`config.mk`:
```
export PLATFORM = ihp-sg13g2
export DESIGN_NAME = pwm_seq_ctrl
export DESIGN_NICKNAME = d
export VERILOG_FILES = /design/src/rtl/pwm_seq_pkg.sv /design/src/rtl/pwm_seq_table.sv /design/src/rtl/pwm_seq_ctrl.sv
export SDC_FILE = /design/constraint.sdc
export NUM_CORES = 1
export LEC_CHECK = 0
export BUFFER_PORTS_ARGS = -buffer_cell sg13g2_buf_2
export CAP_MARGIN = 40
export CORE_MARGIN = 35
export CORE_UTILIZATION = 61
export CTS_BUF_LIST = sg13g2_buf_16
export CTS_CLUSTER_DIAMETER = 120
export CTS_CLUSTER_SIZE = 5
export DETAILED_ROUTE_END_ITERATION = 6
export GPL_TIMING_DRIVEN = 0
export PLACE_DENSITY_LB_ADDON = 0.2
export RECOVER_POWER = 100
export SYNTH_ARGS = -nofsm -noshare
export SYNTH_HDL_FRONTEND = slang
export SYNTH_SLANG_ARGS = --single-unit
export TNS_END_PERCENT = 30
```
`constraint.sdc`:
```
create_clock -name Clk50M -period 2.7 [get_ports Clk50M]
set_clock_uncertainty 0.05 [all_clocks]
set_input_delay 0.27 -clock Clk50M [delete_from_list [all_inputs] [get_ports Clk50M]]
set_output_delay 0.27 -clock Clk50M [all_outputs]
set_load 0.02 [all_outputs]
```
`src/rtl/pwm_seq_pkg.sv`:
```
// Shared types and constants for the PWM sequencer.
package pwm_seq_pkg;

    localparam int unsigned DEPTH_DEF = 8;
    localparam logic [31:0] ARR_MIN   = 32'd1;

    typedef enum logic [2:0] {
        IDLE,
        PRIME,
        RUN,
        LAST,
        DRAIN
    } seq_state_e;

    typedef struct packed {
        logic [31:0] arr;
        logic [31:0] ccr;
        logic [7:0]  reps;
    } seq_entry_t;

    // Clamp arr so an mc=1 update point always exists; reps of 0 means one period.
    function automatic seq_entry_t sanitize_entry(input seq_entry_t e);
        seq_entry_t r;
        r = e;
        if (e.arr < ARR_MIN) r.arr = ARR_MIN;
        if (e.reps == 8'd0)  r.reps = 8'd1;
        return r;
    endfunction

endpackage

```
`src/rtl/pwm_seq_table.sv`:
```
// Sequencer entry table: one synchronous write port, one combinational read
// port, contents not reset.
module pwm_seq_table
    import pwm_seq_pkg::*;
#(
    parameter int unsigned DEPTH = DEPTH_DEF,
    parameter int unsigned AW    = $clog2(DEPTH)
) (
    input  logic          Clk50M,
    input  logic          we,
    input  logic [AW-1:0] waddr,
    input  seq_entry_t    wdata,
    input  logic [AW-1:0] raddr,
    output seq_entry_t    rdata
);

    seq_entry_t mem_q [DEPTH];

    // Table write port.
    always_ff @(posedge Clk50M) begin
        if (we) mem_q[waddr] <= wdata;
    end

    // Read port forwards a same-cycle write so a write in the update-point
    // cycle still reaches the entry being loaded at that edge.
    always_comb begin
        rdata = mem_q[raddr];
        if (we && (waddr == raddr)) rdata = wdata;
    end

endmodule

```
`src/rtl/pwm_seq_ctrl.sv`:
```
// PWM sequencer: steps the down-counting generator through a table of
// (period, duty, repeat) entries, changing values only on period boundaries.
// Optional feature macro: PWM_SEQ_LOOP_EN (honour loop_en).
module pwm_seq_ctrl
    import pwm_seq_pkg::*;
#(
    parameter int unsigned DEPTH = DEPTH_DEF,
    parameter int unsigned AW    = $clog2(DEPTH)
) (
    input  logic          Clk50M,
    input  logic          Rst_n,
    input  logic          cfg_we,
    input  logic [AW-1:0] cfg_addr,
    input  logic [31:0]   cfg_arr,
    input  logic [31:0]   cfg_ccr,
    input  logic [7:0]    cfg_reps,
    input  logic [AW:0]   seq_len,
    input  logic          loop_en,
    input  logic          start,
    input  logic          stop,
    output logic          cnt_en,
    output logic [31:0]   counter_arr,
    output logic [31:0]   counter_ccr,
    output logic          busy,
    output logic [AW-1:0] cur_idx,
    output logic          period_tick,
    output logic          seq_done,
    output logic          aborted
);

    seq_state_e    state_q, state_d;
    logic [31:0]   mc_q, mc_d;
    logic [7:0]    rc_q, rc_d;
    logic [AW-1:0] cur_idx_q, cur_idx_d;
    logic [AW:0]   len_q, len_d;
    logic          cnt_en_q, cnt_en_d;
    logic [31:0]   arr_q, arr_d;
    logic [31:0]   ccr_q, ccr_d;
    logic          aborted_q, aborted_d;
    logic          seq_done_q, seq_done_d;

    logic          loop_on;
    logic          upd_pt;
    logic          at_zero;
    logic          is_last;
    logic [AW:0]   len_sampled;
    logic [AW-1:0] rd_addr;
    seq_entry_t    wr_entry;
    seq_entry_t    rd_raw;
    seq_entry_t    rd_entry;

`ifdef PWM_SEQ_LOOP_EN
    assign loop_on = loop_en;
`else
    logic unused_loop_en;
    assign unused_loop_en = loop_en;
    assign loop_on        = 1'b0;
`endif

    assign wr_entry = '{arr: cfg_arr, ccr: cfg_ccr, reps: cfg_reps};

    pwm_seq_table #(
        .DEPTH (DEPTH),
        .AW    (AW)
    ) u_table (
        .Clk50M (Clk50M),
        .we     (cfg_we),
        .waddr  (cfg_addr),
        .wdata  (wr_entry),
        .raddr  (rd_addr),
        .rdata  (rd_raw)
    );

    assign rd_entry = sanitize_entry(rd_raw);
    assign upd_pt   = cnt_en_q && (mc_q == 32'd1);
    assign at_zero  = cnt_en_q && (mc_q == 32'd0);
    assign is_last  = ({1'b0, cur_idx_q} == (len_q - {{AW{1'b0}}, 1'b1}));

    // Sampled sequence length, clamped into 1..DEPTH.
    always_comb begin
        len_sampled = seq_len;
        if (seq_len == '0) len_sampled = {{AW{1'b0}}, 1'b1};
        else if (seq_len > (AW+1)'(DEPTH)) len_sampled = (AW+1)'(DEPTH);
    end

    // Address of the entry that would load next.
    always_comb begin
        rd_addr = cur_idx_q + AW'(1);
        if ((state_q == IDLE) || is_last) rd_addr = '0;
    end

    // Mirror of the generator's down counter.
    always_comb begin
        mc_d = mc_q - 32'd1;
        if (!cnt_en_q || (mc_q == 32'd0)) mc_d = arr_q;
    end

    // Next-state and output logic.
    always_comb begin
        state_d    = state_q;
        rc_d       = rc_q;
        cur_idx_d  = cur_idx_q;
        len_d      = len_q;
        cnt_en_d   = cnt_en_q;
        arr_d      = arr_q;
        ccr_d      = ccr_q;
        aborted_d  = aborted_q;
        seq_done_d = 1'b0;
        case (state_q)
            IDLE: begin
                cnt_en_d = 1'b0;
                if (start) begin
                    arr_d     = rd_entry.arr;
                    ccr_d     = rd_entry.ccr;
                    rc_d      = rd_entry.reps;
                    cur_idx_d = '0;
                    len_d     = len_sampled;
                    aborted_d = 1'b0;
                    state_d   = PRIME;
                end
            end
            PRIME: begin
                if (stop) begin
                    aborted_d = 1'b1;
                    state_d   = DRAIN;
                end else begin
                    cnt_en_d = 1'b1;
                    state_d  = RUN;
                end
            end
            RUN: begin
                if (stop) begin
                    aborted_d = 1'b1;
                    state_d   = DRAIN;
                end else if (upd_pt) begin
                    if (rc_q > 8'd1) begin
                        rc_d = rc_q - 8'd1;
                    end else if (!is_last || loop_on) begin
                        arr_d     = rd_entry.arr;
                        ccr_d     = rd_entry.ccr;
                        rc_d      = rd_entry.reps;
                        cur_idx_d = rd_addr;
                    end else begin
                        state_d = LAST;
                    end
                end
            end
            LAST: begin
                if (at_zero) begin
                    cnt_en_d   = 1'b0;
                    seq_done_d = 1'b1;
                    state_d    = IDLE;
                end
            end
            DRAIN: begin
                // A stop during PRIME never enabled the generator: nothing to drain.
                if (at_zero || !cnt_en_q) begin
                    cnt_en_d   = 1'b0;
                    seq_done_d = 1'b1;
                    state_d    = IDLE;
                end
            end
            default: begin
                cnt_en_d = 1'b0;
                state_d  = IDLE;
            end
        endcase
    end

    // State and output registers.
    always_ff @(posedge Clk50M or negedge Rst_n) begin
        if (!Rst_n) begin
            state_q    <= IDLE;
            mc_q       <= '0;
            rc_q       <= '0;
            cur_idx_q  <= '0;
            len_q      <= '0;
            cnt_en_q   <= 1'b0;
            arr_q      <= '0;
            ccr_q      <= '0;
            aborted_q  <= 1'b0;
            seq_done_q <= 1'b0;
        end else begin
            state_q    <= state_d;
            mc_q       <= mc_d;
            rc_q       <= rc_d;
            cur_idx_q  <= cur_idx_d;
            len_q      <= len_d;
            cnt_en_q   <= cnt_en_d;
            arr_q      <= arr_d;
            ccr_q      <= ccr_d;
            aborted_q  <= aborted_d;
            seq_done_q <= seq_done_d;
        end
    end

    assign cnt_en      = cnt_en_q;
    assign counter_arr = arr_q;
    assign counter_ccr = ccr_q;
    assign busy        = (state_q != IDLE);
    assign cur_idx     = cur_idx_q;
    assign period_tick = at_zero;
    assign seq_done    = seq_done_q;
    assign aborted     = aborted_q;

endmodule

```
==> impl_metrics.py, run 1 <==
metrics = {
    "run_status": {
        "status": "finished with violations",
        "violations": "max-fanout violations, negative setup slack",
    },
    "routing": {
        "drt_iter0_markers": 2974,
        "vias": 30600,
        "final_antenna_net_count": 0,
        "wl_metal3_mm": 72.7,
        "route.detailed.drc": 0,
        "drt_first_pass_iters": 5,
        "routed_via_density": 7.16,
        "wl_per_cell_um": 43.2,
        "routed_wl_mm": 185,
        "drt-metal2-wl_mm": 85.7,
        "wl_metal4_mm": 25.2,
    },
    "yosys": {
        "synth_compound_area_share_pct": 10.4,
        "ys.flop_type": "dfrbpq_1",
        "muxShareOfSynthArea_pct": 18.6,
        "yosys.area.top_type": "dfrbpq_1",
        "synth.area.top_cells": "dfrbpq_1 55%, mux2_1 17%, o21ai_1 4.0%, buf_1 3.0%, a21oi_1 2.5%",
        "synth_comb_area_leader": "multiplexers",
        "ys_ff_latch": 693,
        "syn-cell-area_um2": 61600,
        "ys_warn_count": 1,
        "synth_simple_gate_area_share_pct": 9.99,
        "yosysSeqAreaShare_pct": 55.1,
        "synthTopCellsByCount": "693 x dfrbpq_1, 588 x mux2_1, 271 x o21ai_1, 256 x buf_1, 188 x nand2_1",
        "synth_most_common_cell": "dfrbpq_1",
        "netlist_instances": 3044,
        "synth_cell_types": 40,
        "synth_xor_area_share_pct": 0.683,
        "netlist.area_leader.share_pct": 55.1,
        "synth_area_per_cell_um2": 20.3,
    },
    "place": {
        "gp_congestion": 0.543,
        "place_ws_ns": -1.57,
        "portBuffers": 80,
        "place_hpwl_mm": 138,
    },
    "setup_path": {
        "end_kind": "register",
        "crit_chain": "buf_8 -> xor2_1 -> nor2_1 -> nand2b_1 -> buf_8 -> a21oi_2 -> buf_8 -> a221oi_1 -> buf_4 -> or2_2 -> buf_16 -> buf_8 -> buf_16 -> buf_16 -> buf_8 -> buf_16 -> buf_16 -> o21ai_1 -> mux2_1",
        "cp_max_fo": 8,
        "cp_slowest_cell": "o21ai_1",
        "required_ns": 2.94,
        "crit_path_max_incr_delay_ns": 0.38,
        "critPathLaunch": "cur_idx[1]",
        "worstReg2RegStart": "cur_idx[1]",
        "cp.arrival_ns": 3.01,
        "crit_type": "reg2reg",
        "startpoint_type": "register",
    },
    "global_routing": {
        "grt-ovfl-total": 0,
        "use_metal4_pct": 4.68,
        "grt_pass1_vias": 29000,
        "track_usage_pct": 15.4,
        "grt_start_max_net_pins": 17,
        "grt_pass1_wl_mm": 256,
        "groute.layer.metal2.usage_pct": 37.3,
        "antenna_found_initial": 3,
        "metal3_usage_pct": 21.7,
        "top_usage_layer": "Metal2",
    },
    "timing": {
        "finalHoldViolCount": 0,
        "finalSetupViolCount": 5,
        "report.final.slew_viol_count": 0,
        "tightestPinTransition_ns": 0.496,
        "period_share_pct": 103,
        "worst_slack_ns": -0.0730,
        "slew_headroom_pct": 80.2,
        "hold-worst-slack_ns": 0.0616,
        "drv_fanout": 1,
        "fin_crit_ns": 2.77,
        "rsz0062_at_grt": "true",
        "clock.fmax_mhz": 361,
        "finalSetupTns_ns": -0.139,
    },
    "die": {
        "initial_core_util_pct": 61.8,
        "ios": 157,
        "die_width_um": 388,
        "fp.dieH_um": 388,
        "rows": 83,
        "core-area_um2": 99700,
        "tap_cells": 0,
        "dieArea_um2": 150000,
    },
    "clock_network": {
        "clock_sinks": 693,
        "clock_latency_ns": 0.41,
        "clock-root-buffer": "buf_16",
        "cts_buffers": 188,
        "clkTransAtPathRegs_ns": 0.02,
        "cts_tree": "done",
        "clockBufferDepth": 4,
        "cts_htree_levels": 5,
    },
    "pwr": {
        "peakVddDrop_v": 0.0109,
        "powerDensity_nw_per_um2": 564,
        "p_leak_nw": 2000,
        "p_total_w": 0.0452,
    },
    "hold_path": {
        "hp-start": "cfg_ccr[28]",
        "min_path_type": "in2reg",
    },
    "job": {
        "max_cap_viol_count": 0,
    },
    "final_layout": {
        "drive_gt1_share_pct": 12.5,
        "fin_nets": 4351,
        "antenna_cells": 0,
        "area_delta_synth_final_pct": 30.0,
    },
}
layout by cell type (no fill, tap or decap), types with 7 or more instances in the layout:
cell type      count
dfrbpq_1         689
mux2_1           585
tiehi            576
buf_1            476
o21ai_1          271
buf_16           213
nand2_1          185
buf_2            166
a21oi_1          156
nor2_1           143
a221oi_1          97
buf_4             73
nand3b_1          59
and2_1            58
a22oi_1           57
nor3_1            56
inv_1             55
dlygate4sd3_1     37
nand2b_1          36
nor4_1            33
buf_8             32
a21o_1            30
nand3_1           25
mux4_1            21
xnor2_1           18
nor2b_1           16
a21oi_2           12
or3_1             12
nand4_1           11
or2_1             11
xor2_1            11
and3_1             9
nor3_2             8
nor4_2             8
or4_1              7
final cells by class:
cell class,instances,area (um2)
Fill cell,3348,19600
Clock inverter,1,7.26
Buffer,334,3140
Sequential cell,693,34000
Clock buffer,199,9030
Tie cell,576,4180
Timing Repair Buffer,464,4880
Multi-Input combinational cell,1952,24600
Inverter,57,318
critical path, delay by kind of cell, from the launching register on:
family                 cells  cell delay, ns
flip-flops                 1            0.21
multiplexers               1            0.20
AND/OR/NAND/NOR            3            0.41
XOR/XNOR                   1            0.16
buffers and inverters     11            1.01
AO/OA/AOI/OAI              3            0.59
per-stage QoR:
step           instance area [um2]  util, %  instances
2_1_floorplan                65800        -       3619
3_3_place_gp                 66500     66.7       3699
3_5_place_dp                 68700     68.9       3995
4_1_cts                      79100     79.4       4248
5_1_grt                      80100     80.4       4276
6_report                     80100     80.4       4276
logic make-up after synthesis:
kind of cell,count (synthesis)
AOI/OAI and AO/OA,623
other,1
buffers and inverters,398
and+or+nand+nor,691
xor gates and xnor gates,29
muxes,609
DFF,693
worst paths after layout:
kind	depth (start not counted)	slack, ns	endpoint
max	19	-0.07	counter_arr[19]
max reg2reg	19	-0.07	counter_arr[19]
min in group asynchronous	2	0.47	counter_arr[23]
min reg2reg	2	0.23	counter_ccr[0]
min	2	0.06	u_table.mem_q[7][36]
max in group asynchronous	5	1.35	mc_q[30]
state kept, by name, indices dropped and copies added (netlist names), 3 cells and up:
register and cells:
state_q 3, mc_q 32, cur_idx 3, counter_ccr 32, counter_arr 32, u_table.mem_q 576, rc_q 8, len_q 4
metal layers:
layer	vias up	share of wire, %
Metal3	2393	39
Metal1	13300	-
Metal4	116	14
Metal2	14800	46
Metal5	-	0.71
power breakdown:
| part | switching [W] | internal, W |
|---|---|---|
| combinational | 0.00709 | 0.00485 |
| sequential | 0.00111 | 0.0174 |
| clock | 0.00413 | 0.0107 |
what timing repair did:
| action | CTS | global route |
|---|---|---|
| hold endpoints to repair | 30 | 7 |
| hold buffers | 30 | 7 |
| setup endpoints to repair | 72 | 61 |
| resized for setup | 184 | 125 |
| pin swaps | 27 | 35 |
| setup buffers | 27 | 24 |
No activity file was read; power rests on OpenSTA's default activity.
==> run 2: changes to the inputs <==
- GPL_TIMING_DRIVEN: 0 -> default
==> run 2 against run 1 <==
  * The run ends with max-fanout violations unresolved
  * First-iteration DRC count is 42% lower
  * Sequential power hardly changed
  * Core utilization is 2.9 points lower
  * Non-clock buffer count is 145 lower
  * Cell count is 3.4% lower
  * Sequential cell count stayed put
  * Power is 5.2% lower
  * Final area is 3.6% lower
  * Critical path type unchanged
  * Highest routed layer unchanged
==> impl_metrics.py, run 2 (synthesis gave the netlist of run 1 again) <==
metrics = {
    "global_routing": {
        "grt_start_max_net_pins": 17,
        "track_usage_pct": 11.9,
        "use_metal4_pct": 1.13,
        "antenna_found_initial": 0,
        "top_usage_layer": "Metal2",
        "grt_pass1_vias": 27100,
        "grt_pass1_wl_mm": 208,
        "metal3_usage_pct": 17.9,
        "grt-ovfl-total": 0,
        "groute.layer.metal2.usage_pct": 29.7,
    },
    "timing": {
        "rsz0062_at_grt": "true",
        "finalSetupViolCount": 0,
        "period_share_pct": 97.1,
        "slew_headroom_pct": 71.4,
        "tightestPinTransition_ns": 0.718,
        "finalHoldViolCount": 0,
        "fin_crit_ns": 2.62,
        "hold-worst-slack_ns": 0.0523,
        "report.final.slew_viol_count": 0,
        "clock.fmax_mhz": 381,
        "drv_fanout": 1,
    },
    "clock_network": {
        "cts_tree": "done",
        "cts_buffers": 188,
        "clock_sinks": 693,
        "clockBufferDepth": 4,
        "clock-root-buffer": "buf_16",
        "clock_latency_ns": 0.40,
        "clkTransAtPathRegs_ns": 0.02,
        "cts_htree_levels": 5,
    },
    "place": {
        "place_hpwl_mm": 103,
        "dp_cells": 3903,
        "gp_congestion": 0.526,
        "portBuffers": 155,
    },
    "setup_path": {
        "cp_slowest_cell": "nand4_1",
        "required_ns": 2.92,
        "end_kind": "register",
        "r2r-end": "counter_arr[0]",
        "cp.arrival_ns": 2.84,
        "crit_type": "reg2reg",
        "cp_max_fo": 7,
        "ff2ff_path_depth": 14,
        "startpoint_type": "register",
        "worstReg2RegStart": "state_q[0]",
        "crit_path_max_incr_delay_ns": 0.28,
        "crit_chain": "nor3_2 -> inv_4 -> mux2_1 -> nor4_2 -> o21ai_1 -> a221oi_1 -> or2_2 -> buf_1 -> buf_1 -> a21oi_1 -> a22oi_1 -> nand4_1 -> or4_1 -> o21ai_1",
        "r2r_slack_ns": 0.08,
    },
    "routing": {
        "final_antenna_net_count": 0,
        "wl_metal3_mm": 58.7,
        "vias": 27100,
        "drt_first_pass_iters": 4,
        "wl_per_cell_um": 34.0,
        "route.detailed.drc": 0,
        "routed_wl_mm": 141,
        "routed_via_density": 6.56,
        "drt-metal2-wl_mm": 72.3,
        "wl_metal4_mm": 9.57,
        "drt_iter0_markers": 1734,
    },
    "die": {
        "ios": 157,
        "rows": 83,
        "initial_core_util_pct": 61.8,
        "core-area_um2": 99700,
        "die_width_um": 388,
        "fp.dieH_um": 388,
        "dieArea_um2": 150000,
        "tap_cells": 0,
    },
    "final_layout": {
        "largest_register_ff_count": 576,
        "drive_gt1_share_pct": 9.13,
        "final_common_cell": "dfrbpq_1",
        "fin_util_pct": 77.5,
        "area_delta_synth_final_pct": 25.4,
        "fin_nets": 4206,
        "layout_common_cells": "692 x dfrbpq_1, 588 x mux2_1, 576 x tiehi",
        "antenna_cells": 0,
        "regMostFlops": "u_table.mem_q",
        "num-fill-cells": 3684,
        "final_cells": 4131,
    },
    "hold_path": {
        "hold_path_depth": 3,
        "min_path_type": "in2reg",
        "hp-start": "cfg_ccr[18]",
        "holdPathEnd": "counter_ccr[18]",
    },
    "pwr": {
        "p_leak_nw": 2070,
        "peakVddDrop_v": 0.00775,
        "powerDensity_nw_per_um2": 555,
        "p_total_w": 0.0429,
    },
    "job": {
        "max_cap_viol_count": 0,
    },
    "run_status": {
        "status": "finished with violations",
        "violations": "max-fanout violations",
    },
}
## run 2: cell types whose count changed in the layout (fill, tap and decap cells not counted), sizes merged
cell	change
buf	-124
dlygate4sd3	-21
## run 2: layer usage
metal / up-vias / share of wire (%)
Metal1: 13000 / -
Metal2: 12900 / 51
Metal3: 1163 / 42
Metal4: 20 / 6.8
Metal5: - / 0.076
## run 2: where the power goes
group,switching (W),internal (W),total (W)
sequential,0.00111,0.0174,0.0185
combinational,0.00566,0.00404,0.00970
clock,0.00401,0.0107,0.0147
## run 2: worst max-delay path by stage
stage / startpoint / end / slack, ns / cells after the start
after floorplan: cur_idx[1] / counter_arr[0] / 0.45 / 15
after global placement: cur_idx[2] / counter_ccr[13] / 0.10 / 15
after detailed placement: cur_idx[2] / counter_ccr[4] / 0.009 / 15
after CTS: len_q[1] / rc_q[0] / 0.01 / 14
after global routing: len_q[0] / counter_ccr[24] / -0.07 / 15
final: state_q[0] / counter_arr[0] / 0.08 / 14
## run 2: per-stage QoR
step                      worst slack, ns  area (um2)  TNS [ns]
after floorplan                     0.455       65800         0
after global placement              0.104       68000         0
after detailed placement          0.00914       68000         0
after CTS                          0.0125       77300         0
after global routing              -0.0678       77300    -0.153
final                              0.0774       77300         0
## run 2: critical path: cells and delay by family, from the launching register on
family | cells | cell delay [ns]
AND/OR/NAND/NOR | 5 | 1.18
AO/OA/AOI/OAI | 5 | 0.66
buffers and inverters | 3 | 0.28
flip-flops | 1 | 0.18
multiplexers | 1 | 0.15
## run 2: final cells by class
class | instances | area, um2 | area share (%)
Multi-Input combinational cell | 1952 | 24500 | 31.7
Sequential cell | 693 | 34000 | 43.9
Inverter | 57 | 316 | 0.409
Clock buffer | 199 | 9030 | 11.7
Timing Repair Buffer | 653 | 5290 | 6.84
Tie cell | 576 | 4180 | 5.41
Clock inverter | 1 | 7.26 | 0.00939
## run 2: what timing repair did
item                                    CTS  global route
endpoints found under the hold margin    14             1
pin swaps                                 0            10
hold buffers                             15             1
setup buffers                             0            12
gates resized for setup                   1            32
endpoints found under the setup margin    1            44
